===== src/rtl/mem_store_buffer.sv =====
// ============================================================================
// Module      : mem_store_buffer
// Description : Store alignment (byte strobes, lane shift, misalign detect)
//               feeding a DEPTH-entry FIFO drained to the data SRAM.
//               Optional macro STB_MERGE_EN merges same-word stores into
//               the youngest non-head entry.
// Revision    : 1.0 - initial release
// ============================================================================
`default_nettype none

module mem_store_buffer #(
    parameter int DATA_W = 32,
    parameter int ADDR_W = 32,
    parameter int DEPTH  = 4
) (
    input  logic                     clk,
    input  logic                     reset,
    input  logic                     st_valid,
    output logic                     st_ready,
    input  logic [ADDR_W-1:0]        st_addr,
    input  logic [DATA_W-1:0]        st_wdata,
    input  logic [3:0]               st_mode,
    output logic                     st_err,
    output logic [ADDR_W-1:0]        st_err_addr,
    output logic                     sram_req,
    input  logic                     sram_ready,
    output logic [ADDR_W-1:0]        sram_addr,
    output logic [DATA_W/8-1:0]      sram_strb,
    output logic [DATA_W-1:0]        sram_wdata,
    output logic [$clog2(DEPTH):0]   count,
    output logic                     empty
);

    localparam int c_STRB_W = DATA_W / 8;
    localparam int c_OFF_W  = $clog2(c_STRB_W);
    localparam int c_PTR_W  = $clog2(DEPTH);
    localparam int c_CNT_W  = c_PTR_W + 1;

    logic [ADDR_W-1:0]   r_addr [DEPTH];
    logic [c_STRB_W-1:0] r_strb [DEPTH];
    logic [DATA_W-1:0]   r_data [DEPTH];
    logic [c_PTR_W-1:0]  r_wptr;
    logic [c_PTR_W-1:0]  r_rptr;
    logic [c_CNT_W-1:0]  r_count;
    logic                r_err;
    logic [ADDR_W-1:0]   r_err_addr;

    logic [c_OFF_W-1:0]  w_off;
    logic [ADDR_W-1:0]   w_waddr;
    logic [c_STRB_W-1:0] w_base;
    logic [DATA_W-1:0]   w_mask;
    logic [c_STRB_W-1:0] w_strb;
    logic [DATA_W-1:0]   w_wdata;
    logic                w_illegal;
    logic                w_full;
    logic                w_merge;
    logic                w_accept;
    logic                w_push;
    logic                w_pop;

    assign w_off   = st_addr[c_OFF_W-1:0];
    assign w_waddr = {st_addr[ADDR_W-1:c_OFF_W], {c_OFF_W{1'b0}}};

    always_comb begin
        w_base    = '0;
        w_illegal = 1'b0;
        case (st_mode)
            4'b0001: w_base[0] = 1'b1;
            4'b0010: begin
                w_base[1:0] = '1;
                w_illegal   = w_off[0];
            end
            4'b0100: begin
                w_base[3:0] = '1;
                w_illegal   = |w_off[1:0];
            end
            4'b1000: begin
                w_base    = '1;
                w_illegal = (DATA_W == 32) || (|w_off);
            end
            default: w_illegal = 1'b1;
        endcase
    end

    always_comb begin
        w_mask = '0;
        for (int i = 0; i < c_STRB_W; i++) begin
            w_mask[8*i +: 8] = {8{w_base[i]}};
        end
    end

    assign w_strb  = w_base << w_off;
    assign w_wdata = (st_wdata & w_mask) << {w_off, 3'b000};

`ifdef STB_MERGE_EN
    logic [c_PTR_W-1:0] w_young;
    assign w_young = r_wptr - c_PTR_W'(1);
    // Head is never the merge target, so SRAM always sees a stable entry.
    assign w_merge = !w_illegal && (r_count >= c_CNT_W'(2)) &&
                     (r_addr[w_young] == w_waddr);
`else
    assign w_merge = 1'b0;
`endif

    assign w_full   = (r_count == c_CNT_W'(DEPTH));
    assign st_ready = !w_full || w_merge;
    assign w_accept = st_valid && st_ready;
    assign w_push   = w_accept && !w_illegal && !w_merge;
    assign w_pop    = sram_req && sram_ready;

    always_ff @(posedge clk) begin
        if (reset) begin
            r_wptr     <= '0;
            r_rptr     <= '0;
            r_count    <= '0;
            r_err      <= 1'b0;
            r_err_addr <= '0;
        end else begin
            if (w_push) begin
                r_addr[r_wptr] <= w_waddr;
                r_strb[r_wptr] <= w_strb;
                r_data[r_wptr] <= w_wdata;
                r_wptr         <= r_wptr + c_PTR_W'(1);
            end
`ifdef STB_MERGE_EN
            if (w_accept && w_merge) begin
                r_strb[w_young] <= r_strb[w_young] | w_strb;
                for (int i = 0; i < c_STRB_W; i++) begin
                    if (w_strb[i]) begin
                        r_data[w_young][8*i +: 8] <= w_wdata[8*i +: 8];
                    end
                end
            end
`endif
            if (w_pop) begin
                r_rptr <= r_rptr + c_PTR_W'(1);
            end
            if (w_push && !w_pop) begin
                r_count <= r_count + c_CNT_W'(1);
            end else if (!w_push && w_pop) begin
                r_count <= r_count - c_CNT_W'(1);
            end
            r_err <= w_accept && w_illegal;
            if (w_accept && w_illegal) begin
                r_err_addr <= st_addr;
            end
        end
    end

    assign sram_req    = (r_count != '0);
    assign empty       = (r_count == '0);
    assign count       = r_count;
    assign sram_addr   = sram_req ? r_addr[r_rptr] : '0;
    assign sram_strb   = sram_req ? r_strb[r_rptr] : '0;
    assign sram_wdata  = sram_req ? r_data[r_rptr] : '0;
    assign st_err      = r_err;
    assign st_err_addr = r_err_addr;

endmodule

`default_nettype wire


===== config.mk =====
export PLATFORM = asap7
export DESIGN_NAME = mem_store_buffer
export DESIGN_NICKNAME = d
export VERILOG_FILES = /design/src/rtl/mem_store_buffer.sv
export SDC_FILE = /design/constraint.sdc
export NUM_CORES = 1
export LEC_CHECK = 0
export BUFFER_PORTS_ARGS = -buffer_cell BUFx2_ASAP7_75t_R
export CORE_MARGIN = 3
export CORE_UTILIZATION = 55
export CORNER = WC
export CTS_CLUSTER_DIAMETER = 20
export CTS_CLUSTER_SIZE = 14
export DETAILED_ROUTE_END_ITERATION = 8
export MAX_ROUTING_LAYER = M5
export PLACE_DENSITY = 0.83
export SLEW_MARGIN = 10
export SYNTH_ARGS = -nofsm -noshare
export SYNTH_HDL_FRONTEND = slang
export SYNTH_SLANG_ARGS = --single-unit

===== constraint.sdc =====
# times in ps, capacitances in fF
create_clock -name clk -period 1720 [get_ports clk]
set_clock_uncertainty 15 [all_clocks]
set_input_delay 430 -clock clk [delete_from_list [all_inputs] [get_ports clk]]
set_output_delay 430 -clock clk [all_outputs]
set_load 10 [all_outputs]

# Word level (Yosys, flattened, before mapping)

Memories as Yosys holds them, arrays and structs flattened. A register that Yosys moved wholly into a read port is not among the register bits.
Index checks and enable logic that the tools add are counted.

Eq/ne operators: 5
Bitwise logic cells: 1
Add/sub/neg operators: 4
Reduce and logical (&&, ||, !) cells: 17
Shift-type cells: 2
Mux-type cells: 18

Operator list:

| kind                | count |
|---|---|
| $mux 32             | 2 |
| $and 32x32->32      | 1 |
| $shl 32x5->32       | 1 |
| $mux 2              | 7 |
| $logic_and 1x1->1   | 6 |
| $mux 3              | 2 |
| $mux 1              | 5 |
| $add 2x1->2 const B | 2 |
| $eq 4x1->1 const B  | 1 |
| $eq 4x2->1 const B  | 1 |
| $eq 4x3->1 const B  | 1 |
| $eq 4x4->1 const B  | 1 |
| $logic_not 1->1     | 4 |
| $mux 4              | 1 |
| $reduce_or 2->1     | 2 |
| $reduce_or 4->1     | 1 |
| $shl 4x2->4         | 1 |
| $add 3x1->3 const B | 1 |
| $eq 3x3->1 const B  | 1 |
| $logic_not 3->1     | 1 |
| $pmux 1 s3          | 1 |
| $reduce_bool 3->1   | 1 |
| $reduce_or 3->1     | 1 |
| $sub 3x1->3 const B | 1 |
| $reduce_bool 2->1   | 1 |

Flip-flop bits (word level): 40
Word-level logic and storage cells: 55
RAM bits: 264
Bits of input ports: 72
Output and inout bits: 107
Memories: 3

Memories:

| memory | depth | width | read ports | clocked after memory_dff | wr ports | RTL line | text |
|---|---|---|---|---|---|---|---|
| r_data | 4     | 32    | 1          | 1                        | 1        | 41       | `logic [DATA_W-1:0] r_data [DEPTH];` |
| r_addr | 4     | 30    | 1          | 1                        | 1        | 39       | `logic [ADDR_W-1:0] r_addr [DEPTH];` |
| r_strb | 4     | 4     | 1          | 1                        | 1        | 40       | `logic [c_STRB_W-1:0] r_strb [DEPTH];` |

# Logic depth before layout (Yosys ltp)

Gate-level depths: netlist of the first run.

Word-level depth: 8
Depth in mapped cells: 10
Gate-level depth less buffers: 9

# Worst setup path before layout of the first run

OpenSTA, ideal clock, no wires.

Path kind: input -> register
From: input port st_mode[0]
To: register r_count[1], in the netlist count[1]
Buffers on the path: 2
Library setup time: 28.3 ps
Slack: 838.6 ps
Required time: 1676.7 ps
Arrival: 838.1 ps
Cell stages on the path: 9
Cells stage by stage: BUFx3 OR5x1 BUFx3 AO31x2 NOR2x1 FAx1 AND3x1 AND4x1 OR4x1

Longest elaborated chain between the ends: 7
Elaborated cells between the ends (all ways): 11
Those cells by class: eq/ne (3); mux (2); reduce/logical (6)

RTL lines:

| element                            | RTL line | text |
|---|---|---|
| start, declared                    | 22       | `input logic [3:0] st_mode,` |
| $eq 4x3->1 (tied with other cells) | 67       | `case (st_mode)` |
| $pmux 1 s3 *                       | 67       |  |
| $logic_not 1->1 *                  | 108      | `assign w_push = w_accept && !w_illegal && !w_merge;` |
| $logic_and 1x1->1 *                | 108      |  |
| $logic_not 1->1                    | 140      | `end else if (!w_push && w_pop) begin` |
| $logic_and 1x1->1                  | 140      |  |
| $reduce_bool 2->1 (no line)        | n/a      |  |
| end signal, assigned               | 139      | `r_count <= r_count + c_CNT_W'(1);` |
| end signal, assigned               | 141      | `r_count <= r_count - c_CNT_W'(1);` |
| end, declared                      | 44       | `logic [c_CNT_W-1:0] r_count;` |

Every way passes the cells marked *; elsewhere a longest branch is shown, timed or not.
A chain may end at the register's enable or synchronous reset.

==> metrics list, run 1 <==
* Status: finished, final reports clean
- The clock net in this run drives a total of 306 sinks.
* Share of synthesized area occupied by flip-flops and latches: 39.1%
* Min Tclk post-route: 1192 ps
- By instance count, the leading cell after synthesis is DFFHQNx1_ASAP7_75t_R.
- Power dissipated by switching net loads: 281 uW
* Top cell type by total area after synthesis: DFFHQNx1_ASAP7_75t_R
* Post_cts resized: 0
- The top cell type by area accounts for 39.1% of the synthesized area.
* Number of synthesized register bits: 306
- In this run, the combinational gates consume 50.9% of the power.
- Summed over all nets, the half-perimeter wirelength after detailed placement is 3570 um.
- CTS clk-pin slew, worst paths: 28 ps
* Top metal layer carrying routed signals: M5
- Sorting the synthesized cells by area gives the leading types as DFFHQNx1_ASAP7_75t_R (39%), OA21x2_ASAP7_75t_R (12%), AO21x1_ASAP7_75t_R (9.6%).
* Number of buffers inserted to repair setup after CTS: 0
- After synthesis, the netlist uses 35 different library cells.
- Required time at the worst-slack endpoint: 1275 ps
- Setup violations remaining at the end of the flow were counted as 0.
- I/O pin count: 179
- Once detail routing completed, the nets flagged for antenna violations numbered 0.
- Using the TritonRoute via totals, the vias-per-cell ratio works out to 7.94.
- DR iter-0 viols: 415
- Final global-route overflow total: 0
* Last weighted congestion value of the routability-driven placer: 0.590
- Detailed routing inserted a total of 16565 vias.
* Placeable Area: 406 um^2
- The first detailed-routing pass took 4 iterations.
- The worst hold path belongs to the class reg2reg.
- Ant diodes: 0
- Worst vdd ir: 1750 uV
- Clock network fraction of total power: 13.9%
- Post-synthesis instance area: 228 um^2
- Unrepaired setup endpoints after global routing: no
- Input and output buffers added on the ports amount to 176.
* Setup crit start kind: flop
* Hold violation total from the final report: 0
- Dividing the synthesized area by the synthesized cell count gives 0.120 um^2.
* Sort of element at the end of the critical path: output pin
- Clock tree from TritonCTS: built
- Source-to-sink clock delay at the later pin of the worst-skew pair: 152 ps
- For the pin with the worst max-slew slack, the measured transition is 286 ps.
- Counting instances in the post-synthesis netlist gives the leading cell types as DFFHQNx1_ASAP7_75t_R (306), INVx1_ASAP7_75t_R (286), OA21x2_ASAP7_75t_R (278).
- Number of buffers inserted by hold repair at cts: 0
- Sum of negative setup slack: 0 ps
- M3 Wirelength: 2460 um
- Main flop type after synthesis: DFFHQNx1_ASAP7_75t_R
- Headroom to the max-slew limit came out at 10.5%.
- Of the cells placed in the final design, the portion with a size suffix greater than 1 is 38.0%.
- Total leakage power: 3.10 uW
- The first global-routing pass estimated 8190 um of wire.
* Gate count of the mapped netlist: 1899
- DIE HEIGHT: 26.4 um
- Share of flip-flops with an asynchronous set or reset after synthesis: 0%
- CTS built an H-tree with a depth of 1.
- The internal portion of the total power is 400 uW.
- Number of placement rows: 74
- Measured along the x axis, the die boundary spans 26.4 um.
* Number of global-route vias before repair: 14705
- Critical path type: reg2out
* Switching Share: 41.1%
* Arr. time, crit path: 747 ps
- Number of warning messages in the yosys log: 1
- Sequential cells account for 35.2% of the total power.
* Routed M2 length: 1990 um
* Area of the die: 695 um^2
- In this run the worst path has a maximum fanout of 76.
- Post-route total power: 684 uW
- Max-cap violations in this run came to 0.
- Growth of design area from synthesis to finish: 4.12%
- Number of CTS-inserted buffers: 25
- DR WL M4: 733 um
- Post-layout nets: 2001
- Clock Root Buffer: BUFx4_ASAP7_75t_R
- Number of design rule violations left after detail routing: 0
- Global routing consumed, over all layers together, 11.6% of the routing resources.
* Final worst-path cycle share: 69.3%
- Power density over cell area: 2880 mW/mm^2
- Entering global routing, the biggest net connects 86 pins.
* Clk buf depth: 3
- Wire length per cell: 2.57 um
* Routed wire length: 5370 um
- The max-slew violation total from the final report was 0.
- Initial core utilization: 56.3%
* Peak Freq: 839 MHz
==> registers in the layout, summed over array words and instances (netlist names), named ones only <==
register,flops
r_addr,120
r_wptr,2
st_err_addr,32
r_rptr,2
r_data,128
r_strb,16
count,3
st_err,1
==> power by group through the flow <==
stage          Sequential (uW)  Clock, uW  Combinational (uW)
6_report                   241       94.9                 348
5_1_grt                    242       99.9                 362
4_1_cts                    241       94.6                 351
3_5_place_dp               247          0                 350
3_3_place_gp               246          0                 348
2_1_floorplan              242          0                 298
==> critical path: stages (launching register included) <==
cell and delay, ps:
DFFHQNx3_ASAP7_75t_R 197, BUFx5_ASAP7_75t_R 138, NAND2x1_ASAP7_75t_R 29, OA211x2_ASAP7_75t_R 66
OA21x2_ASAP7_75t_R 39, BUFx2_ASAP7_75t_R 56
==> cell type report <==
cell class,instances,area [um^2]
Timing Repair Buffer,197,14.8
Tie cell,2,0.0875
Clock buffer,37,5.07
Inverter,287,12.6
Tap cell,148,4.32
Multi-Input combinational cell,1109,111
Fill cell,2090,168
Clock inverter,1,0.117
Sequential cell,306,89.3
==> path summary, 6_finish.rpt <==
check                             startpoint            end  slack [ps]  cells past startpoint
worst min register to register  r_data[3][4]   r_data[3][4]          63                      1
worst max-delay path                    flop  sram_wdata[5]         528                      5
worst min-delay path            r_data[3][4]   r_data[3][4]          63                      1
worst max register to register      count[0]  r_data[0][13]         932                      7
==> through the flow <==
stage	hold slack, ps	util, %	instance area [um^2]	instances	worst slack [ps]
detailed placement	63.7	57.3	232	2049	530
global route	66.8	58.6	238	2087	510
finish	63.0	58.6	238	2087	528
global placement	62.6	57.3	232	2049	543
floorplan	60.7	-	228	1900	839
CTS	63.9	58.6	238	2087	552
==> routing by layer <==
metal | global-route usage [%] | vias to the layer above
M2 | 20.6 | 8956
M6 | - | 0
M1 | - | 6389
M5 | 2.03 | 0
M4 | 3.37 | 139
M7 | - | -
M3 | 17.2 | 1081
==> cell usage in the layout (no fill, tap or decap), types with 18 or more instances in the layout <==
cell,instances
OA21x2_ASAP7_75t_R,278
BUFx2_ASAP7_75t_R,197
OA211x2_ASAP7_75t_R,177
AND2x2_ASAP7_75t_R,25
AOI21x1_ASAP7_75t_R,54
AO21x1_ASAP7_75t_R,250
NAND2x1_ASAP7_75t_R,206
OAI21x1_ASAP7_75t_R,19
AND4x1_ASAP7_75t_R,22
AND3x1_ASAP7_75t_R,18
INVx1_ASAP7_75t_R,284
DFFHQNx1_ASAP7_75t_R,304
BUFx8_ASAP7_75t_R,22
==> cells by family (layout without fill, tap and decap cells) <==
family | after synthesis | count (layout) | share of synthesized area [%]
simple gates | 297 | 297 | 11.8
fa+ha+maj | 1 | 1 | 0.0894
compound gates | 805 | 805 | 36.5
flops | 306 | 306 | 39.1
other cells | 1 | 2 | 0.0192
buf+inv | 483 | 522 | 12.1
xor+xnor | 6 | 6 | 0.422
No activity file was read; power rests on OpenSTA's default activity.
==> inputs of run 2 (changes only) <==
==> constraint.sdc (replaced) <==
# times in ps, capacitances in fF
create_clock -name clk -period 1140 [get_ports clk]
set_clock_uncertainty 15 [all_clocks]
set_input_delay 285 -clock clk [delete_from_list [all_inputs] [get_ports clk]]
set_output_delay 285 -clock clk [all_outputs]
set_load 10 [all_outputs]
==> metrics list, run 2 (synthesized netlist as in run 1, its figures left out) <==
- The run finished with clean final reports.
- The arrival time of the worst setup path is 703 ps (-44 ps).
- The number of H-tree levels is 1 (unchanged).
- I/O pin count: 179 (unchanged)
- Largest net degree at the start of global routing: 79 (-8.1%)
* Measured slew at the worst slew-check pin: 273 ps (-13.6 ps)
- Source-to-sink clock delay at the later pin of the worst-skew pair: 153 ps (about the same)
- The clock slew at the register clock pins of the worst setup and hold paths came to 28 ps (about the same).
- Number of placement rows: 74 (unchanged)
- # port buffers: 176 (unchanged)
- The switching power share of the total was 41.2% (about the same).
- Seq pwr share: 35.2% (about the same)
- TritonCTS sink count: 306 (unchanged)
- Final HPWL from detailed placement: 3590 um (+0.68%)
- The endpoint identified for the worst register-to-register timing path is r_addr[3][6].
- Number of CTS-inserted buffers: 25 (unchanged)
- Ant diodes: 0 (unchanged)
- Final Hold Slack: 63.5 ps (+0.475 ps)
- The number of buffers on the longest clock path was 3 (unchanged).
- Post-layout nets: 2006 (+0.25%)
- The internal portion of total power came to 603 uW (+51%).
- Number of global-route vias before repair: 14614 (-0.62%)
- Initial core utilization: 56.3% (unchanged)
- The overall die height came to 26.4 um (unchanged).
- Fin util: 58.7% (+0.16 points)
- Worst vdd ir: 2020 uV (+15%)
* Max-cap viol count: 0 (unchanged)
- The die area was 695 um^2 (unchanged).
- Number of buffers inserted to repair setup after CTS: 0 (unchanged)
* R2R Setup Slk: 422 ps (-510 ps)
- The aggregate global-route resource usage came to 11.5% (-0.090 points).
- Final std cells w/o fill: 2092 (+0.24%)
* Power dissipated by switching net loads: 424 uW (+51%)
* Last weighted congestion value of the routability-driven placer: 0.588 (-0.41%)
- Terminating pin of the worst hold path: r_data[3][0]
- The top cell types in the final layout, fill and taps aside, are DFFHQNx1_ASAP7_75t_R (304), INVx1_ASAP7_75t_R (284), OA21x2_ASAP7_75t_R (278), AO21x1_ASAP7_75t_R (250), NAND2x1_ASAP7_75t_R (206).
- TritonCTS built the clock tree.
- The number of flip-flops under the largest register name is 128 (unchanged).
- Worst hold path depth: 1 (unchanged)
- The library cell used most frequently in the layout, excluding fill and tap cells, is DFFHQNx1_ASAP7_75t_R.
- Derived from the worst setup path, the maximum achievable clock frequency is 997 MHz.
- The number of cells on the worst reg-to-reg path is 7 (unchanged).
- Clock Root Buffer: BUFx4_ASAP7_75t_R
- Post_cts resized: 0 (unchanged)
* Largest register by flop count: r_data
- Setup repair after global routing left no endpoint under its margin.
* Growth of design area from synthesis to finish: 4.41%
* Total iterations of the first detailed-routing run: 4 (unchanged)
- Total leakage power: 3.12 uW (+0.64%)
- Final global-route overflow total: 0 (unchanged)
* Fraction of layout instances using a drive strength above 1: 38.2% (+0.16 points)
- Power density over cell area: 4320 mW/mm^2 (+50%)
- Total vias in the final route: 16584 (+0.11%)
- Critical path type: reg2out
- The core box area is 406 um^2 (unchanged).
* Required time at the worst-slack endpoint: 840 ps (-435 ps)
- Number of cells after detailed placement: 2052 (+0.15%)
- Residual antenna-violating net count after detailed routing: 0 (unchanged)
- Hold path startpoint: r_data[3][0]
- The residual DRC count is 0 (unchanged).
- Sort of element at the end of the critical path: output pin
* Setup crit start kind: flop
- Sum of negative setup slack: 0 ps (unchanged)
* Wire length of the first global-routing pass: 8140 um (-0.65%)
- Wire length per cell: 2.56 um (-0.55%)
* Number of buffers inserted by hold repair at cts: 0 (unchanged)
- Number of failing setup endpoints in the final timing report: 0 (unchanged)
* DR iter-0 viols: 386 (-7.0%)
* Maximum fanout along the worst path: 66 (-13%)
- Final slew viol count: 0 (unchanged)
- Share of total power in combinational logic: 51.0% (about the same)
* Hold Crit Class: reg2reg
* Final worst-path cycle share: 88.0%
* Hold violation total from the final report: 0 (unchanged)
* Reg2Reg Launch Point: count[0]
- Slew headroom: 14.8% (+4.3 points)
- For the finished layout, the period the worst path requires is 1003 ps.
- The via density per instance was 7.93 (-0.12%).
* Horizontal extent of the die: 26.4 um (unchanged)
* Routed wire length: 5350 um (-0.32%)
* Clock network fraction of total power: 13.9% (about the same)
run 2: cell types whose count changed in the layout (fill, tap and decap cells not counted):
| cell | previous run | this run |
|---|---|---|
| BUFx6f_ASAP7_75t_R | 0 | 4 |
| BUFx2_ASAP7_75t_R | 197 | 198 |
| BUFx4f_ASAP7_75t_R | 1 | 2 |
| BUFx5_ASAP7_75t_R | 8 | 7 |
run 2: cell type report:
| type | count | area [um^2] |
|---|---|---|
| sequential | 306 | 89.3 |
| clock inverter | 1 | 0.117 |
| inverter | 287 | 12.6 |
| tie | 2 | 0.0875 |
| multi-input combinational | 1109 | 111 |
| tap | 148 | 4.32 |
| clock buffer | 37 | 5.07 |
| fill | 2147 | 167 |
| timing repair buffer | 202 | 15.4 |
run 2: how the worst max path moves through the flow:
stage	end	cells past startpoint
after floorplan	count[1]	9
after global placement	r_addr[2][27]	8
after detailed placement	r_addr[2][27]	8
after CTS	sram_addr[31]	5
after global routing	sram_strb[2]	4
final	sram_strb[2]	4
run 2: power by group through the flow:
stage	Combinational, uW	Sequential, uW	Clock [uW]
2_1_floorplan	449	365	0
3_3_place_gp	523	371	0
3_5_place_dp	526	372	0
4_1_cts	528	362	144
5_1_grt	547	365	151
6_report	525	362	143
run 2: metrics by stage:
step,worst slack (ps),power [uW],area (um^2)
5_1_grt,113,1060,238
2_1_floorplan,404,814,228
3_3_place_gp,193,894,233
3_5_place_dp,185,898,233
6_report,137,1030,238
4_1_cts,153,1030,238
run 2: critical path, stage by stage (launching register included):
cell,delay (ps)
DFFHQNx2_ASAP7_75t_R,161
INVx3_ASAP7_75t_R,125
OA211x2_ASAP7_75t_R,122
OA21x2_ASAP7_75t_R,43
BUFx2_ASAP7_75t_R,56
run 2: layer usage:
layer | track usage, % | share of wire [%] | vias up | wire length, um
M7 | - | 0 | - | 0
M6 | - | 0 | 0 | 0
M5 | 1.73 | 2.9 | 0 | 157
M4 | 3.30 | 13 | 153 | 710
M3 | 17.4 | 47 | 1089 | 2510
M2 | 20.3 | 37 | 8944 | 1970
M1 | - | - | 6398 | -
==> inputs of run 3 (changes only) <==
--- a/config.mk
+++ b/config.mk
@@ -6,9 +6,10 @@
 export NUM_CORES = 1
 export LEC_CHECK = 0
 export BUFFER_PORTS_ARGS = -buffer_cell BUFx2_ASAP7_75t_R
-export CORE_MARGIN = 3
+export CORE_MARGIN = 1.2
 export CORE_UTILIZATION = 55
 export CORNER = WC
+export CTS_BUF_LIST = BUFx4_ASAP7_75t_R
 export CTS_CLUSTER_DIAMETER = 20
 export CTS_CLUSTER_SIZE = 14
 export DETAILED_ROUTE_END_ITERATION = 8
==> metrics list, run 3 (synthesized netlist as in run 1, its figures left out) <==
- Fin util: 58.3% (-0.45 points)
- The worst setup path is captured at an output pin.
* Clock Root Buffer: BUFx4_ASAP7_75t_R
- The clock sink total came to 306 (unchanged).
- Required time at the worst-slack endpoint: 840 ps (about the same)
- Area of the die: 519 um^2 (-25%)
* Last weighted congestion value of the routability-driven placer: 0.582 (-1.0%)
* Largest register by flop count: r_data
- The slew at the pin closest to its max-slew limit is 267 ps (-6.10 ps).
- The routed wire length per instance is 2.42 um (-5.4%).
* Number of failing setup endpoints in the final timing report: 0 (unchanged)
- Top library cells by usage in the layout, fill and taps aside: DFFHQNx1_ASAP7_75t_R (304), INVx1_ASAP7_75t_R (284), OA21x2_ASAP7_75t_R (278), AO21x1_ASAP7_75t_R (250), NAND2x1_ASAP7_75t_R (206)
- Number of global-route vias before repair: 15115 (+3.4%)
- The global-route wire length before repair was 7780 um (-4.3%).
- The count of buffers from port buffering came to 176 (unchanged).
- Min Tclk post-route: 993 ps (-9.71 ps)
- Initial core utilization: 56.3% (unchanged)
- R2R Setup Slk: 409 ps (-13 ps)
- The setup TNS is 0 ps (unchanged).
- Setup repair after global routing left no endpoint under its margin.
- Number of placement rows: 74 (unchanged)
- DIE HEIGHT: 22.8 um (-14%)
* Arr. time, crit path: 693 ps (-10 ps)
- The clock buffer count from CTS was 25 (unchanged).
* Total leakage power: 3.07 uW (-1.4%)
* Final HPWL from detailed placement: 3160 um (-12%)
* Peak Freq: 1010 MHz (+0.98%)
* Number of buffers inserted to repair setup after CTS: 0 (unchanged)
- Routed wire length: 5050 um (-5.6%)
- Residual antenna-violating net count after detailed routing: 0 (unchanged)
- Finished layout cell area: 236 um^2 (-0.77%)
- Number of H-tree levels: 1 (unchanged)
- The least setup slack across all paths after layout came to 147 ps (+9.71 ps).
* Growth of design area from synthesis to finish: 3.60%
* Total vias in the final route: 16700 (+0.70%)
* Commonest non-fill, non-tap cell in the layout: DFFHQNx1_ASAP7_75t_R
- Source-to-sink clock delay at the later pin of the worst-skew pair: 150 ps (-3 ps)
- The total power density per cell area is 4230 mW/mm^2 (-2.1%).
- The portion of the clock cycle consumed by the worst path in the final layout is 87.1% (-0.85 points).
- Worst setup slack before clock tree synthesis: 202 ps (+17.5 ps)
* Clk buf depth: 3 (unchanged)
* Status: finished, final reports clean
- Max reg flops: 128 (unchanged)
- Critical path type: reg2out
* CTS clk-pin slew, worst paths: 41 ps (+13 ps)
- The final hold violation count was 0 (unchanged).
* Setup crit start kind: flop
- DR iter-0 viols: 444 (+15%)
- Aggregate global-route resource usage: 14.9% (+3.4 points)
- Hold Crit Class: reg2reg
- The overall die width was 22.8 um (-14%).
- The highest net fanout along the worst path was 66 (unchanged).
* Via/cell ratio: 8.00 (+0.89%)
- Cell area reported after detailed placement: 233 um^2 (about the same)
* Worst vdd ir: 2110 uV (+4.5%)
- Final slew viol count: 0 (unchanged)
- The layout cell share with drive strength beyond 1 was 38.0% (-0.13 points).
* Max-cap viol count: 0 (unchanged)
- The overall overflow remaining after global route came to 0 (unchanged).
- The number of diodes is 0 (unchanged).
- Clock tree from TritonCTS: built
* Number of design rule violations left after detail routing: 0 (unchanged)
* Post_cts resized: 0 (unchanged)
- Post-layout nets: 2003 (-0.15%)
- The first-pass iteration count of the detailed router came to 4 (unchanged).
- The normalized max-slew margin is 16.7% (+1.9 points).
- The core box area is 406 um^2 (unchanged).
* Largest net degree at the start of global routing: 116 (+47%)
- The quantity of hold-fixing buffers added after cts came to 0 (unchanged).
* I/O pin count: 179 (unchanged)
-- run 3: power breakdown --
part	leakage (uW)	switching, uW	internal [uW]
Combinational	2.13	310	209
Sequential	0.888	32.6	327
Clock	0.0592	75.9	43.4
-- run 3: metal layers --
layer / share of wire (%) / routed length (um) / vias up / global-route usage, %
M3: 48 / 2440 / 1136 / 23.9
M2: 36 / 1830 / 9002 / 26.6
M1: - / - / 6391 / -
M7: 0 / 0 / - / -
M4: 12 / 600 / 171 / 2.35
M6: 0 / 0 / 0 / -
M5: 3.7 / 189 / 0 / 2.65
-- run 3: stage by stage --
stage	total power (uW)	cells	hold slack, ps
after floorplan	814	1900	60.7
after global placement	890	2051	62.6
after detailed placement	893	2051	63.3
after CTS	1000	2088	63.2
after global routing	1030	2088	65.7
final	1000	2088	62.1
-- run 3: critical path, stage by stage, from the launching register on --
cell and delay, ps:
DFFHQNx2_ASAP7_75t_R 166, INVx3_ASAP7_75t_R 139, OA211x2_ASAP7_75t_R 116, OA21x2_ASAP7_75t_R 46
BUFx2_ASAP7_75t_R 58
-- run 3: cell type report --
| cell class | instances | area (um^2) |
|---|---|---|
| Clock inverter | 2 | 0.117 |
| Sequential cell | 306 | 89.3 |
| Tap cell | 148 | 4.32 |
| Inverter | 287 | 12.6 |
| Timing Repair Buffer | 199 | 15.1 |
| Tie cell | 2 | 0.0875 |
| Fill cell | 2127 | 169 |
| Multi-Input combinational cell | 1109 | 111 |
| Clock buffer | 35 | 3.57 |
-- run 3: worst paths after layout --
kind | to | depth (start not counted) | from
hold reg to reg | r_data[3][4] | 1 | r_data[3][4]
setup reg to reg | r_addr[3][3] | 7 | count[0]
hold / removal | r_data[3][4] | 1 | r_data[3][4]
setup / recovery | sram_wdata[19] | 4 | flop
